The PDK used here is ASAP7 with modified .lib files: the timing, capacitance and power values were changed, while the .lef, .gds and wire RC files are unchanged. All results below are for the modified .lib, and differ from what the original PDK gives.

<file path="config.mk">
export PLATFORM = asap7
export DESIGN_NAME = register_file
export DESIGN_NICKNAME = d
export VERILOG_FILES = /design/src/rtl/register_file.sv
export SDC_FILE = /design/constraint.sdc
export NUM_CORES = 2
export LEC_CHECK = 0
export ABC_AREA = 0
export BUFFER_PORTS_ARGS = -buffer_cell BUFx2_ASAP7_75t_R
export CELL_PAD_IN_SITES_DETAIL_PLACEMENT = 1
export CELL_PAD_IN_SITES_GLOBAL_PLACEMENT = 2
export CORE_MARGIN = 1
export CORE_UTILIZATION = 31
export CORNER = WC
export CTS_CLUSTER_DIAMETER = 20
export DETAILED_ROUTE_END_ITERATION = 8
export PLACE_DENSITY_LB_ADDON = 0.15
export SLEW_MARGIN = 15
export SYNTH_ARGS = -nofsm -noshare
export SYNTH_HDL_FRONTEND = slang
export SYNTH_SLANG_ARGS = --single-unit
export WC_NLDM_LIB_FILES = /design/modified/asap7sc7p5t_AO_RVT_SS_nldm_211120.lib /design/modified/asap7sc7p5t_INVBUF_RVT_SS_nldm_220122.lib /design/modified/asap7sc7p5t_OA_RVT_SS_nldm_211120.lib /design/modified/asap7sc7p5t_SIMPLE_RVT_SS_nldm_211120.lib /design/modified/asap7sc7p5t_SEQ_RVT_SS_nldm_220123.lib
</file>
<file path="constraint.sdc">
# times in ps, capacitances in fF
create_clock -name clk -period 10820 [get_ports clk]
set_clock_uncertainty 10 [all_clocks]
set_input_delay 1082 -clock clk [delete_from_list [all_inputs] [get_ports clk]]
set_output_delay 1082 -clock clk [all_outputs]
set_load 0.5 [all_outputs]
</file>
<file path="src/rtl/register_file.sv">
`default_nettype none
// ============================================================================
//  Module   : register_file
//  Purpose  : DEPTH x N register file with one synchronous write port, two
//             combinational read ports, optional same-cycle write-to-read
//             bypass and a hardwired-zero entry 0. Asynchronous clear.
//  Revision : 1.0 - initial release
// ============================================================================
module register_file #(
  parameter int N      = 64,
  parameter int DEPTH  = 32,
  parameter int ADDR_W = 5,
  parameter int BYPASS = 1
) (
  input  logic              clk,
  input  logic              reset,
  input  logic              load,
  input  logic [ADDR_W-1:0] write_addr,
  input  logic [N-1:0]      data_in,
  input  logic [ADDR_W-1:0] read_addr_a,
  input  logic [ADDR_W-1:0] read_addr_b,
  output logic [N-1:0]      data_out_a,
  output logic [N-1:0]      data_out_b
);

  localparam bit c_bypass = (BYPASS != 0);

  // A write only takes effect when not in reset and not aimed at entry 0.
  logic              w_wr_en;
  logic [N-1:0]      w_entry [DEPTH];
  logic [N-1:0]      w_rd_a;
  logic [N-1:0]      w_rd_b;

  assign w_wr_en = load && !reset && (write_addr != '0);

  // Entry 0 has no storage; it is a constant zero in the read array.
  assign w_entry[0] = '0;

  for (genvar gi = 1; gi < DEPTH; gi++) begin : g_entry
    logic [N-1:0] r_word;

    // Storage word: cleared asynchronously, loaded when addressed.
    always_ff @(posedge clk or posedge reset) begin
      if (reset) begin
        r_word <= '0;
      end else if (w_wr_en && (write_addr == ADDR_W'(gi))) begin
        r_word <= data_in;
      end
    end

    assign w_entry[gi] = r_word;
  end

  // Read muxes with optional forwarding of the in-flight write; reset wins.
  always_comb begin
    w_rd_a = w_entry[read_addr_a];
    w_rd_b = w_entry[read_addr_b];
    if (c_bypass && w_wr_en && (read_addr_a == write_addr)) begin
      w_rd_a = data_in;
    end
    if (c_bypass && w_wr_en && (read_addr_b == write_addr)) begin
      w_rd_b = data_in;
    end
    if (reset) begin
      w_rd_a = '0;
      w_rd_b = '0;
    end
  end

  assign data_out_a = w_rd_a;
  assign data_out_b = w_rd_b;

endmodule
`default_nettype wire
</file>
<file path="asap7_excerpts/config.mk">
# Some lines of asap7/config.mk
# A value set with ?= is a default, which the design's own settings replace.
export DONT_USE_CELLS          = *x1p*_ASAP7* *xp*_ASAP7*
export DONT_USE_CELLS          += SDF* ICG*
export IO_PLACER_H             ?= M4
export IO_PLACER_V             ?= M5
export MIN_ROUTING_LAYER       ?= M2
export MIN_CLK_ROUTING_LAYER   ?= M4
export MAX_ROUTING_LAYER       ?= M7
</file>
<file path="asap7_excerpts/tech.lef">
# Some lines of asap7/lef/asap7_tech_1x_201209.lef
LAYER M2
  TYPE ROUTING ;
  DIRECTION HORIZONTAL ;
  WIDTH 0.018 ;
  PITCH 0.045 0.036 ;
END M2
LAYER M3
  TYPE ROUTING ;
  DIRECTION VERTICAL ;
  PITCH 0.036 ;
  WIDTH 0.018 ;
END M3
LAYER M4
  TYPE ROUTING ;
  DIRECTION HORIZONTAL ;
  PITCH 0.048 ;
  WIDTH 0.024 ;
END M4
LAYER M5
  TYPE ROUTING ;
  DIRECTION VERTICAL ;
  PITCH 0.048 ;
  WIDTH 0.024 ;
END M5
LAYER M6
  TYPE ROUTING ;
  DIRECTION HORIZONTAL ;
  PITCH 0.064 ;
  WIDTH 0.032 ;
END M6
LAYER M7
  TYPE ROUTING ;
  DIRECTION VERTICAL ;
  PITCH 0.064 ;
  WIDTH 0.032 ;
  TYPE ROUTING ;
  DIRECTION VERTICAL ;
END M7
# Some lines of asap7/lef/asap7sc7p5t_28_R_1x_220121a.lef
SITE asap7sc7p5t
  CLASS CORE ;
  SIZE 0.054 BY 0.270 ;
END asap7sc7p5t
</file>
<file path="asap7_excerpts/setRC.tcl">
# Some lines of asap7/setRC.tcl
# kohm/um and fF/um, for estimates until the routed wires are extracted.
set_layer_rc -layer M2 -resistance 4.62311E-02 -capacitance 1.84542E-01
set_layer_rc -layer M3 -resistance 3.63251E-02 -capacitance 1.53955E-01
set_layer_rc -layer M4 -resistance 2.03083E-02 -capacitance 1.89434E-01
set_layer_rc -layer M5 -resistance 1.93005E-02 -capacitance 1.71593E-01
set_layer_rc -layer M6 -resistance 1.18619E-02 -capacitance 1.76146E-01
set_layer_rc -layer M7 -resistance 1.25311E-02 -capacitance 1.47030E-01
set_wire_rc -signal -resistance 3.23151E-02 -capacitance 1.73323E-01
set_wire_rc -clock -resistance 5.13971E-02 -capacitance 1.44549E-01
</file>
<file path="asap7_excerpts/modified/cells.lib">
/* modified .lib (not the original values) */
/* An excerpt, not the whole library; the values are the modified ones that the flow read. Cells:
   for some kinds of gate, the type with the most total area after synthesis. Some cells of the
   worst setup path after synthesis are included. Some of that path's arcs have their delay table,
   with only the index points near the path's slews and loads. Of an arc's conditions, only those
   that set its delay on the path are kept. The other tables are samples, cut to their first index
   points. All files have the units and conditions of the first. Everything else is left out. */
/* /design/modified/asap7sc7p5t_AO_RVT_SS_nldm_211120.lib (modified) */
library (asap7sc7p5t_AO_RVT_SS_nldm_211120) {
  delay_model : table_lookup;
  capacitive_load_unit (1,ff);
  leakage_power_unit : "1pW";
  time_unit : "1ps";
  voltage_unit : "1V";
  nom_voltage : 0.63;
  lu_table_template (delay_template_7x7_x1) {
    variable_1 : input_net_transition;
    variable_2 : total_output_net_capacitance;
  }
  cell (AO21x1_ASAP7_75t_R) {
    area : 0.08748;
    leakage_power () {
      value : 3957.01;
    }
    pin (Y) {
      direction : output;
      function : "(A1 * A2) + (B)";
      timing () {
        related_pin : "A1";
        timing_sense : positive_unate;
        timing_type : combinational;
        cell_rise (delay_template_7x7_x1) {
          index_1 ("5, 10, 20");
          index_2 ("0.72, 1.44, 2.88");
          values ( \
            "16.6807, 20.2302, 26.7698", \
            "17.5343, 21.0859, 27.6246", \
            "19.1852, 22.7137, 29.2546" \
          );
        }
      }
    }
    pin (A1) {
      direction : input;
      capacitance : 0.45791;
    }
    pin (A2) {
      direction : input;
      capacitance : 0.470144;
    }
    pin (B) {
      direction : input;
      capacitance : 0.470935;
    }
  }
}
/* /design/modified/asap7sc7p5t_INVBUF_RVT_SS_nldm_220122.lib (modified) */
library (asap7sc7p5t_INVBUF_RVT_SS_nldm_211120) {
  lu_table_template (delay_template_7x7_x1) {
    variable_1 : input_net_transition;
    variable_2 : total_output_net_capacitance;
  }
  cell (BUFx2_ASAP7_75t_R) {
    area : 0.0729;
    leakage_power () {
      value : 3809.52;
    }
    pin (Y) {
      direction : output;
      function : "A";
      timing () {
        related_pin : "A";
        timing_sense : positive_unate;
        timing_type : combinational;
        cell_rise (delay_template_7x7_x1) {
          index_1 ("10, 20, 40, 80");
          index_2 ("1.44, 2.88, 5.76, 11.52, 23.04, 46.08, 92.16");
          values ( \
            "23.4107, 28.1468, 36.6563, 53.3559, 86.1867, 151.896, 283.199", \
            "26.6083, 31.3017, 39.9075, 56.5417, 89.4726, 155.16, 286.408", \
            "32.6648, 37.3764, 45.9902, 62.5497, 95.489, 161.19, 292.435", \
            "41.7352, 46.5795, 55.3062, 71.9825, 104.814, 170.509, 301.782" \
          );
        }
      }
    }
    pin (A) {
      direction : input;
      capacitance : 0.38494;
    }
  }
  cell (INVx1_ASAP7_75t_R) {
    area : 0.04374;
    leakage_power () {
      value : 1223.38;
    }
    pin (Y) {
      direction : output;
      function : "!A";
      timing () {
        related_pin : "A";
        timing_sense : negative_unate;
        timing_type : combinational;
        cell_rise (delay_template_7x7_x1) {
          index_1 ("5, 10");
          index_2 ("2.88, 5.76");
          values ( \
            "23.6399, 41.8913", \
            "25.4342, 43.6596" \
          );
        }
      }
    }
    pin (A) {
      direction : input;
      capacitance : 0.54404;
    }
  }
}
/* /design/modified/asap7sc7p5t_OA_RVT_SS_nldm_211120.lib (modified) */
library (asap7sc7p5t_OA_RVT_SS_nldm_211120) {
  lu_table_template (delay_template_7x7_x1) {
    variable_1 : input_net_transition;
    variable_2 : total_output_net_capacitance;
  }
  power_lut_template (power_template_7x7_x1) {
    variable_1 : input_transition_time;
    variable_2 : total_output_net_capacitance;
  }
  cell (OA21x2_ASAP7_75t_R) {
    area : 0.10206;
    leakage_power () {
      value : 3568.82;
    }
    pin (Y) {
      direction : output;
      function : "(A1 * B) + (A2 * B)";
      internal_power () {
        related_pin : "B";
        when : "(!A1 * A2)";
        rise_power (power_template_7x7_x1) {
          index_1 ("5, 10");
          index_2 ("1.44, 2.88, 5.76");
          values ( \
            "0.117006, 0.122146, 0.126935", \
            "0.115369, 0.120328, 0.125199" \
          );
        }
      }
    }
    pin (A1) {
      direction : input;
      capacitance : 0.528395;
    }
    pin (A2) {
      direction : input;
      capacitance : 0.559212;
    }
    pin (B) {
      direction : input;
      capacitance : 0.547556;
    }
  }
  cell (OA221x2_ASAP7_75t_R) {
    area : 0.23328;
    pin (Y) {
      direction : output;
      function : "(A1 * B1 * C) + (A1 * B2 * C) + (A2 * B1 * C) + (A2 * B2 * C)";
      timing () {
        related_pin : "C";
        timing_sense : positive_unate;
        timing_type : combinational;
        when : "(A1 * !A2 * B1 * !B2)";
        cell_rise (delay_template_7x7_x1) {
          index_1 ("80, 160, 320");
          index_2 ("1.44, 2.88");
          values ( \
            "57.8281, 64.9615", \
            "70.6977, 77.8746", \
            "85.6024, 93.4475" \
          );
        }
      }
    }
    pin (A1) {
      direction : input;
      capacitance : 0.827498;
    }
    pin (A2) {
      direction : input;
      capacitance : 0.888579;
    }
    pin (B1) {
      direction : input;
      capacitance : 0.808643;
    }
    pin (B2) {
      direction : input;
      capacitance : 0.872575;
    }
    pin (C) {
      direction : input;
      capacitance : 0.864553;
    }
  }
}
/* /design/modified/asap7sc7p5t_SIMPLE_RVT_SS_nldm_211120.lib (modified) */
library (asap7sc7p5t_SIMPLE_RVT_SS_nldm_211120) {
  lu_table_template (delay_template_7x7_x1) {
    variable_1 : input_net_transition;
    variable_2 : total_output_net_capacitance;
  }
  power_lut_template (power_template_7x7_x1) {
    variable_1 : input_transition_time;
    variable_2 : total_output_net_capacitance;
  }
  cell (AND2x2_ASAP7_75t_R) {
    area : 0.08748;
    leakage_power () {
      value : 4313.66;
    }
    pin (Y) {
      direction : output;
      function : "(A * B)";
      timing () {
        related_pin : "A";
        timing_sense : positive_unate;
        timing_type : combinational;
        cell_rise (delay_template_7x7_x1) {
          index_1 ("5, 10, 20");
          index_2 ("1.44, 2.88, 5.76");
          values ( \
            "20.6821, 24.8291, 32.1331", \
            "21.7243, 25.8692, 33.1784", \
            "23.6389, 27.771, 35.0779" \
          );
        }
      }
    }
    pin (A) {
      direction : input;
      capacitance : 0.380372;
    }
    pin (B) {
      direction : input;
      capacitance : 0.41683;
    }
  }
  cell (NAND2x1_ASAP7_75t_R) {
    area : 0.08748;
    leakage_power () {
      value : 1448.26;
    }
    pin (Y) {
      direction : output;
      function : "(!A) + (!B)";
      timing () {
        related_pin : "A";
        timing_sense : negative_unate;
        timing_type : combinational;
        cell_rise (delay_template_7x7_x1) {
          index_1 ("5, 10, 20");
          index_2 ("0.72, 1.44");
          values ( \
            "11.926, 15.7076", \
            "13.236, 17.05", \
            "16.0545, 19.8454" \
          );
        }
      }
      internal_power () {
        related_pin : "B";
        rise_power (power_template_7x7_x1) {
          index_1 ("5, 10, 20");
          index_2 ("0.72, 1.44, 2.88");
          values ( \
            "0.131609, 0.135725, 0.13872", \
            "0.126204, 0.131358, 0.134928", \
            "0.122006, 0.124787, 0.129991" \
          );
        }
      }
    }
    pin (A) {
      direction : input;
      capacitance : 0.693674;
    }
    pin (B) {
      direction : input;
      capacitance : 0.693333;
    }
  }
  cell (NOR2x1_ASAP7_75t_R) {
    area : 0.08748;
    leakage_power () {
      value : 3191.97;
    }
    pin (Y) {
      direction : output;
      function : "(!A * !B)";
      timing () {
        related_pin : "A";
        timing_sense : negative_unate;
        timing_type : combinational;
        cell_rise (delay_template_7x7_x1) {
          index_1 ("5, 10");
          index_2 ("0.72, 1.44");
          values ( \
            "11.4347, 15.2477", \
            "12.773, 16.6143" \
          );
        }
      }
    }
    pin (A) {
      direction : input;
      capacitance : 0.723958;
    }
    pin (B) {
      direction : input;
      capacitance : 0.735854;
    }
  }
  cell (OR2x2_ASAP7_75t_R) {
    area : 0.08748;
    leakage_power () {
      value : 2587.31;
    }
    pin (Y) {
      direction : output;
      function : "(A) + (B)";
      timing () {
        related_pin : "A";
        timing_sense : positive_unate;
        timing_type : combinational;
        cell_rise (delay_template_7x7_x1) {
          index_1 ("5, 10");
          index_2 ("1.44, 2.88");
          values ( \
            "26.7697, 32.215", \
            "28.7022, 34.1422" \
          );
        }
      }
    }
    pin (A) {
      direction : input;
      capacitance : 0.331124;
    }
    pin (B) {
      direction : input;
      capacitance : 0.340775;
    }
  }
  cell (TIEHIx1_ASAP7_75t_R) {
    area : 0.04374;
    leakage_power () {
      value : 1.63635;
    }
    pin (H) {
      direction : output;
      function : "1";
    }
  }
  cell (XNOR2x2_ASAP7_75t_R) {
    area : 0.16038;
    leakage_power () {
      value : 6330.32;
    }
    pin (Y) {
      direction : output;
      function : "(A * B) + (!A * !B)";
      timing () {
        related_pin : "A";
        timing_sense : positive_unate;
        timing_type : combinational;
        when : "B";
        cell_rise (delay_template_7x7_x1) {
          index_1 ("5, 10");
          index_2 ("1.44, 2.88");
          values ( \
            "21.5914, 25.576", \
            "22.4874, 26.4735" \
          );
        }
      }
    }
    pin (A) {
      direction : input;
      capacitance : 0.694687;
    }
    pin (B) {
      direction : input;
      capacitance : 0.661269;
    }
  }
}
/* /design/modified/asap7sc7p5t_SEQ_RVT_SS_nldm_220123.lib (modified) */
library (asap7sc7p5t_SEQ_RVT_SS_nldm_220123) {
  lu_table_template (delay_template_7x7) {
    variable_1 : input_net_transition;
    variable_2 : total_output_net_capacitance;
  }
  power_lut_template (passive_power_template_7x1) {
    variable_1 : input_transition_time;
  }
  cell (DFFASRHQNx1_ASAP7_75t_R) {
    area : 0.37908;
    leakage_power () {
      value : 7648.38;
    }
    pin (QN) {
      direction : output;
      function : "IQN";
      timing () {
        related_pin : "CLK";
        timing_sense : non_unate;
        timing_type : rising_edge;
        cell_rise (delay_template_7x7) {
          index_1 ("5, 10");
          index_2 ("0.72, 1.44");
          values ( \
            "79.1817, 87.719", \
            "81.1158, 89.6685" \
          );
        }
      }
    }
    pin (CLK) {
      direction : input;
      capacitance : 0.364545;
      internal_power () {
        when : "(!D * !RESETN * !SETN * !QN)";
        rise_power (passive_power_template_7x1) {
          index_1 ("5, 10");
          values ( \
            "0.14222, 0.141166" \
          );
        }
      }
    }
    pin (D) {
      direction : input;
      capacitance : 0.443361;
    }
    pin (RESETN) {
      direction : input;
      capacitance : 0.591381;
    }
    pin (SETN) {
      direction : input;
      capacitance : 0.862184;
    }
    ff (IQN,IQNN) {
      clear : "!SETN";
      clocked_on : "CLK";
      next_state : "!D";
      preset : "!RESETN";
    }
  }
}
</file>
Results with the modified .lib:
Use of the excerpt's cells after synthesis
Cells by type
  DFFASRHQNx1: count 1984, total area 752.095 sq um
  NAND2x1: count 3066, total area 268.214 sq um
  OA21x2: count 2430, total area 248.006 sq um
  BUFx2: count 1304, total area 95.062 sq um
  AO21x1: count 931, total area 81.444 sq um
  INVx1: count 703, total area 30.749 sq um
  NOR2x1: count 337, total area 29.481 sq um
  OR2x2: count 332, total area 29.043 sq um
  AND2x2: count 318, total area 27.819 sq um
  OA221x2: count 59, total area 13.764 sq um
  XNOR2x2: count 10, total area 1.604 sq um
  TIEHIx1: count 1, total area 0.044 sq um
  other types (24): count 2439, total area 295.595 sq um
  all cells: count 13914, total area 1872.918 sq um

Slew, load and delay along the worst setup path after synthesis
No wires, ideal clock.
Launch
  kind: input-to-output
  input arrival: 1082.0 ps
Arcs
  INVx1: timing arc A->Y, edges fall->rise, slew at the input 0.0 ps, load capacitance 4.05 fF, cell delay 29.3 ps
  BUFx2: timing arc A->Y, edges rise->rise, slew at the input 60.4 ps, load capacitance 3.85 fF, cell delay 45.0 ps
  BUFx2: timing arc A->Y, edges rise->rise, slew at the input 30.5 ps, load capacitance 4.67 fF, cell delay 39.8 ps
  BUFx2: timing arc A->Y, edges rise->rise, slew at the input 34.7 ps, load capacitance 1181.10 fF, cell delay 3392.4 ps
  OA221x2: timing arc C->Y, edges rise->rise, slew at the input 7454.0 ps, load capacitance 0.50 fF, cell delay 725.6 ps
At the end point
  arrival time: 5314.1 ps
  required time: 9728.0 ps
  setup slack: 4413.9 ps

Results with the modified .lib:
==> results.yml <==
outcome:
  run_status: "finished clean"
critical_path:
  crit_type: "in -> out"
  setup.reg_to_reg.worst_slack_ps: 10589
  worst_path_fanout_max: 89
  cp.required_ps: 9728
  launch_point_of_the_worst_reg_to_reg_path: "g_entry[20].r_word[20]$_DFFE_PP0P_"
  crit_path_start_kind: "input pin"
  crit_path_max_incr_delay_ps: 89
  worst-path-buf-inv: 6
  timing.critical_path.arrival_ps: 1976
  crit_path_cell_trace: "BUFx8, BUFx6f, BUFx6f, BUFx6f, BUFx6f, OR2x2, OA211x2, AOI211x1, OR3x1, OA211x2, OA21x2, BUFx2"
  path_common_cell: "BUFx6f_ASAP7_75t_R"
  critical_path_launch_point: "read_addr_a[0]"
  slowest_stage: "BUFx6f_ASAP7_75t_R"
  critical-path-top-delay-family: "buffers and inverters"
  critical_path.endpoint_type: "output pin"
route:
  vias_per_cell: 9.324
  detailedRoute.firstPassIterationCount: 5
  remaining_drc_errors: 0
  wl_m4_um: 5757
  m3WireLength_um: 37340
  drtIter0Drc: 3576
  finalWirelength_um: 75270
  via_count: 151400
  wirelength_m2_um: 31030
  routedWlPerCell_um: 4.636
  ant_nets: 0
synthesis:
  synth-seq-cells: 1984
  count_of_cell_types_in_the_netlist: 36
  area_of_the_mapped_netlist_sq_um: 1873
  synth.yosys.warnings: 1
  async_flop_share: 1.000
  yosys_most_used_dff: "DFFASRHQNx1_ASAP7_75t_R"
  synth.yosys.seq_area_share: 0.4016
  postSynthAreaPerCell_sq_um: 0.1346
  synthCells: 13910
grt:
  via_count_of_the_first_global_routing_pass: 123000
  overflow: 0
  grt_util_all_layers: 0.1364
  first_pass_grt_wire_length_um: 99500
  grt_start_max_net_pins: 102
final_layout:
  antennaDiodeCount: 0
  finish.net_count: 15190
  largest_register_ffs: 1984
  reg.largest.list: "g_entry.r_word: 1984 flops"
  regMostFlops: "g_entry.r_word"
  layout-drive-gt1-share: 0.3482
  syn2layout_area_growth_pct: 8.030
  filler_cell_count: 33440
placement:
  hpwl_um: 43140
  gpl.final_weighted_congestion: 0.5786
  detailedPlace.worstSlack_ps: 7812
  io_buffer_count: 209
min_path:
  min-delay-start: "g_entry[7].r_word[57]$_DFFE_PP0P_"
  hold_path.class: "reg -> reg"
pwr:
  cellLeakagePower_nw: 36520
  power_per_cell_area_nw_per_um2: 229.6
  vdd.ir_drop.worst_v: 0.0001337
run:
  max_cap_violations: 0
clock_network:
  cts_tree: "done"
  hold_buffers: 0
  post_cts.resized_instances: 0
  clk_transition_reported_paths_ps: 17
  post_cts_repair_timing_setup_buffer_count: 0
  tritoncts_buffer_count: 161
  htree_levels: 4
  clkLatencyLatePin_ps: 147
  cts-root-buf: "BUFx16f_ASAP7_75t_R"
  cts_buffer_depth: 4
  clkSinkCount: 1984
sta:
  timing_worst_slew_pin_value_ps: 293.4
  rsz_0062_raised_after_global_routing: "no"
  fin_setup_tns_ps: 0
  hold_violations: 0
  fmax_mhz: 325.9
  setup_ws_ps: 7752
  final_min_period_over_clock_period: 0.2836
  finalSetupViolCount: 0
  timing_max_transition_violations_final: 0
  period_minus_slack_ps: 3068
  hold_ws_ps: 93.44
  worst_case_headroom_to_the_max_slew_limit: 0.08300
floorplanning:
  floorplan.die.width_um: 79.73
  coreArea_sq_um: 6017
  num_rows: 287
  die_area_sq_um: 6357
  die_h_um: 79.73
  effective_utilization_at_floorplan: 0.3113
  io_pins: 210
area by class of cell:
class / instances / area [sq um] / area share
clock buffer: 234 / 77.65 / 0.03838
clock inverter: 49 / 4.564 / 0.002255
inverter: 704 / 31.16 / 0.01540
multi-input combinational: 9701 / 970.6 / 0.4797
sequential: 1984 / 752.1 / 0.3717
tap: 1007 / 29.36 / 0.01451
tie: 1984 / 86.78 / 0.04289
timing repair buffer: 575 / 71.12 / 0.03515
per-stage QoR:
stage	cells	util	cell area [sq um]	power, W
after detailed placement	15950	0.3221	1938	0.0002928
after CTS	16230	0.3357	2020	0.0004647
after floorplan	15900	-	1960	0.0002807
after global routing	16240	0.3363	2023	0.0004796
final	16240	0.3363	2023	0.0004647
after global placement	15950	0.3221	1938	0.0002926
worst reg2reg max path: stages, from the launching register on:
cell                     delay, ps
DFFASRHQNx1_ASAP7_75t_R        121
NAND2x1_ASAP7_75t_R             28
OA21x2_ASAP7_75t_R              41
placed cells by master (no fill, tap or decap), types with 7 or more instances in the layout:
cell,Yosys,final
AO221x1_ASAP7_75t_R,142,142
BUFx4f_ASAP7_75t_R,12,39
BUFx6f_ASAP7_75t_R,44,357
OR2x2_ASAP7_75t_R,332,332
OA221x2_ASAP7_75t_R,59,59
OA21x2_ASAP7_75t_R,2430,2430
OA211x2_ASAP7_75t_R,1204,1204
AND3x1_ASAP7_75t_R,67,67
OR3x1_ASAP7_75t_R,99,99
BUFx16f_ASAP7_75t_R,0,26
AND2x2_ASAP7_75t_R,318,318
TIEHIx1_ASAP7_75t_R,1,1984
AO21x1_ASAP7_75t_R,931,931
BUFx8_ASAP7_75t_R,0,7
AO33x2_ASAP7_75t_R,75,75
DFFASRHQNx1_ASAP7_75t_R,1984,1984
AOI21x1_ASAP7_75t_R,18,18
INVx1_ASAP7_75t_R,703,693
NOR2x1_ASAP7_75t_R,337,337
BUFx2_ASAP7_75t_R,1304,228
OR4x1_ASAP7_75t_R,196,196
OAI21x1_ASAP7_75t_R,94,94
AOI211x1_ASAP7_75t_R,221,221
AO32x1_ASAP7_75t_R,81,81
BUFx24_ASAP7_75t_R,0,150
INVx3_ASAP7_75t_R,0,23
INVx2_ASAP7_75t_R,1,27
XNOR2x2_ASAP7_75t_R,10,10
NAND2x1_ASAP7_75t_R,3066,3066
metal layers:
layer	share of wire	track usage
M2	0.41	0.3338
M3	0.50	0.2871
M4	0.076	0.02609
M5	0.015	0.01436
M6	0	0
M7	0	0
synth_stat cells (2+ instances only):
cell	instances	area, sq um
INVx1_ASAP7_75t_R	703	30.75
AO21x1_ASAP7_75t_R	931	81.44
AND5x1_ASAP7_75t_R	4	0.4666
OR2x2_ASAP7_75t_R	332	29.04
AO32x1_ASAP7_75t_R	81	9.448
OA222x2_ASAP7_75t_R	6	1.050
OR5x1_ASAP7_75t_R	2	0.2333
OR3x1_ASAP7_75t_R	99	8.661
OAI21x1_ASAP7_75t_R	94	10.96
BUFx2_ASAP7_75t_R	1304	95.06
AO33x2_ASAP7_75t_R	75	10.94
BUFx6f_ASAP7_75t_R	44	6.415
DFFASRHQNx1_ASAP7_75t_R	1984	752.1
BUFx4f_ASAP7_75t_R	12	1.400
NOR2x1_ASAP7_75t_R	337	29.48
AOI221x1_ASAP7_75t_R	6	1.225
NAND2x1_ASAP7_75t_R	3066	268.2
AND2x2_ASAP7_75t_R	318	27.82
AO221x1_ASAP7_75t_R	142	20.70
OA221x2_ASAP7_75t_R	59	13.76
AOI21x1_ASAP7_75t_R	18	2.100
XNOR2x2_ASAP7_75t_R	10	1.604
BUFx3_ASAP7_75t_R	149	13.03
OA21x2_ASAP7_75t_R	2430	248.0
AOI211x1_ASAP7_75t_R	221	38.67
AND3x1_ASAP7_75t_R	67	5.861
OA211x2_ASAP7_75t_R	1204	140.4
BUFx4_ASAP7_75t_R	2	0.2041
BUFx12f_ASAP7_75t_R	12	3.149
OR4x1_ASAP7_75t_R	196	20.00
cells by family (layout without fill, tap and decap cells):
logic type                count (synthesis)  after routing  share of synthesized area
AOI/OAI and AO/OA                      5269           5269                     0.3092
and+or+nand+nor                        4422           4422                     0.2082
buffers and inverters                  2228           1562                    0.08019
DFF                                    1984           1984                     0.4016
xor gates and xnor gates                 10             10                  0.0008563
other                                     1           1984                 0.00002335
final timing paths:
check,endpoint,depth (start not counted)
setup / recovery,data_out_a[27],12
hold / removal,g_entry[7].r_word[57]$_DFFE_PP0P_,2
setup reg to reg,g_entry[20].r_word[20]$_DFFE_PP0P_,2
hold reg to reg,g_entry[7].r_word[57]$_DFFE_PP0P_,2
max in group asynchronous,g_entry[4].r_word[54]$_DFFE_PP0P_,7
min in group asynchronous,g_entry[8].r_word[22]$_DFFE_PP0P_,2
power breakdown:
group          leakage [nW]  switching [W]  internal (W)
Sequential            11000      0.0000190      0.000126
Combinational         22000      0.0000575     0.0000573
Clock                  3530      0.0000636      0.000105
Total                 36500       0.000140      0.000288
(Power assumes the default switching activity.)
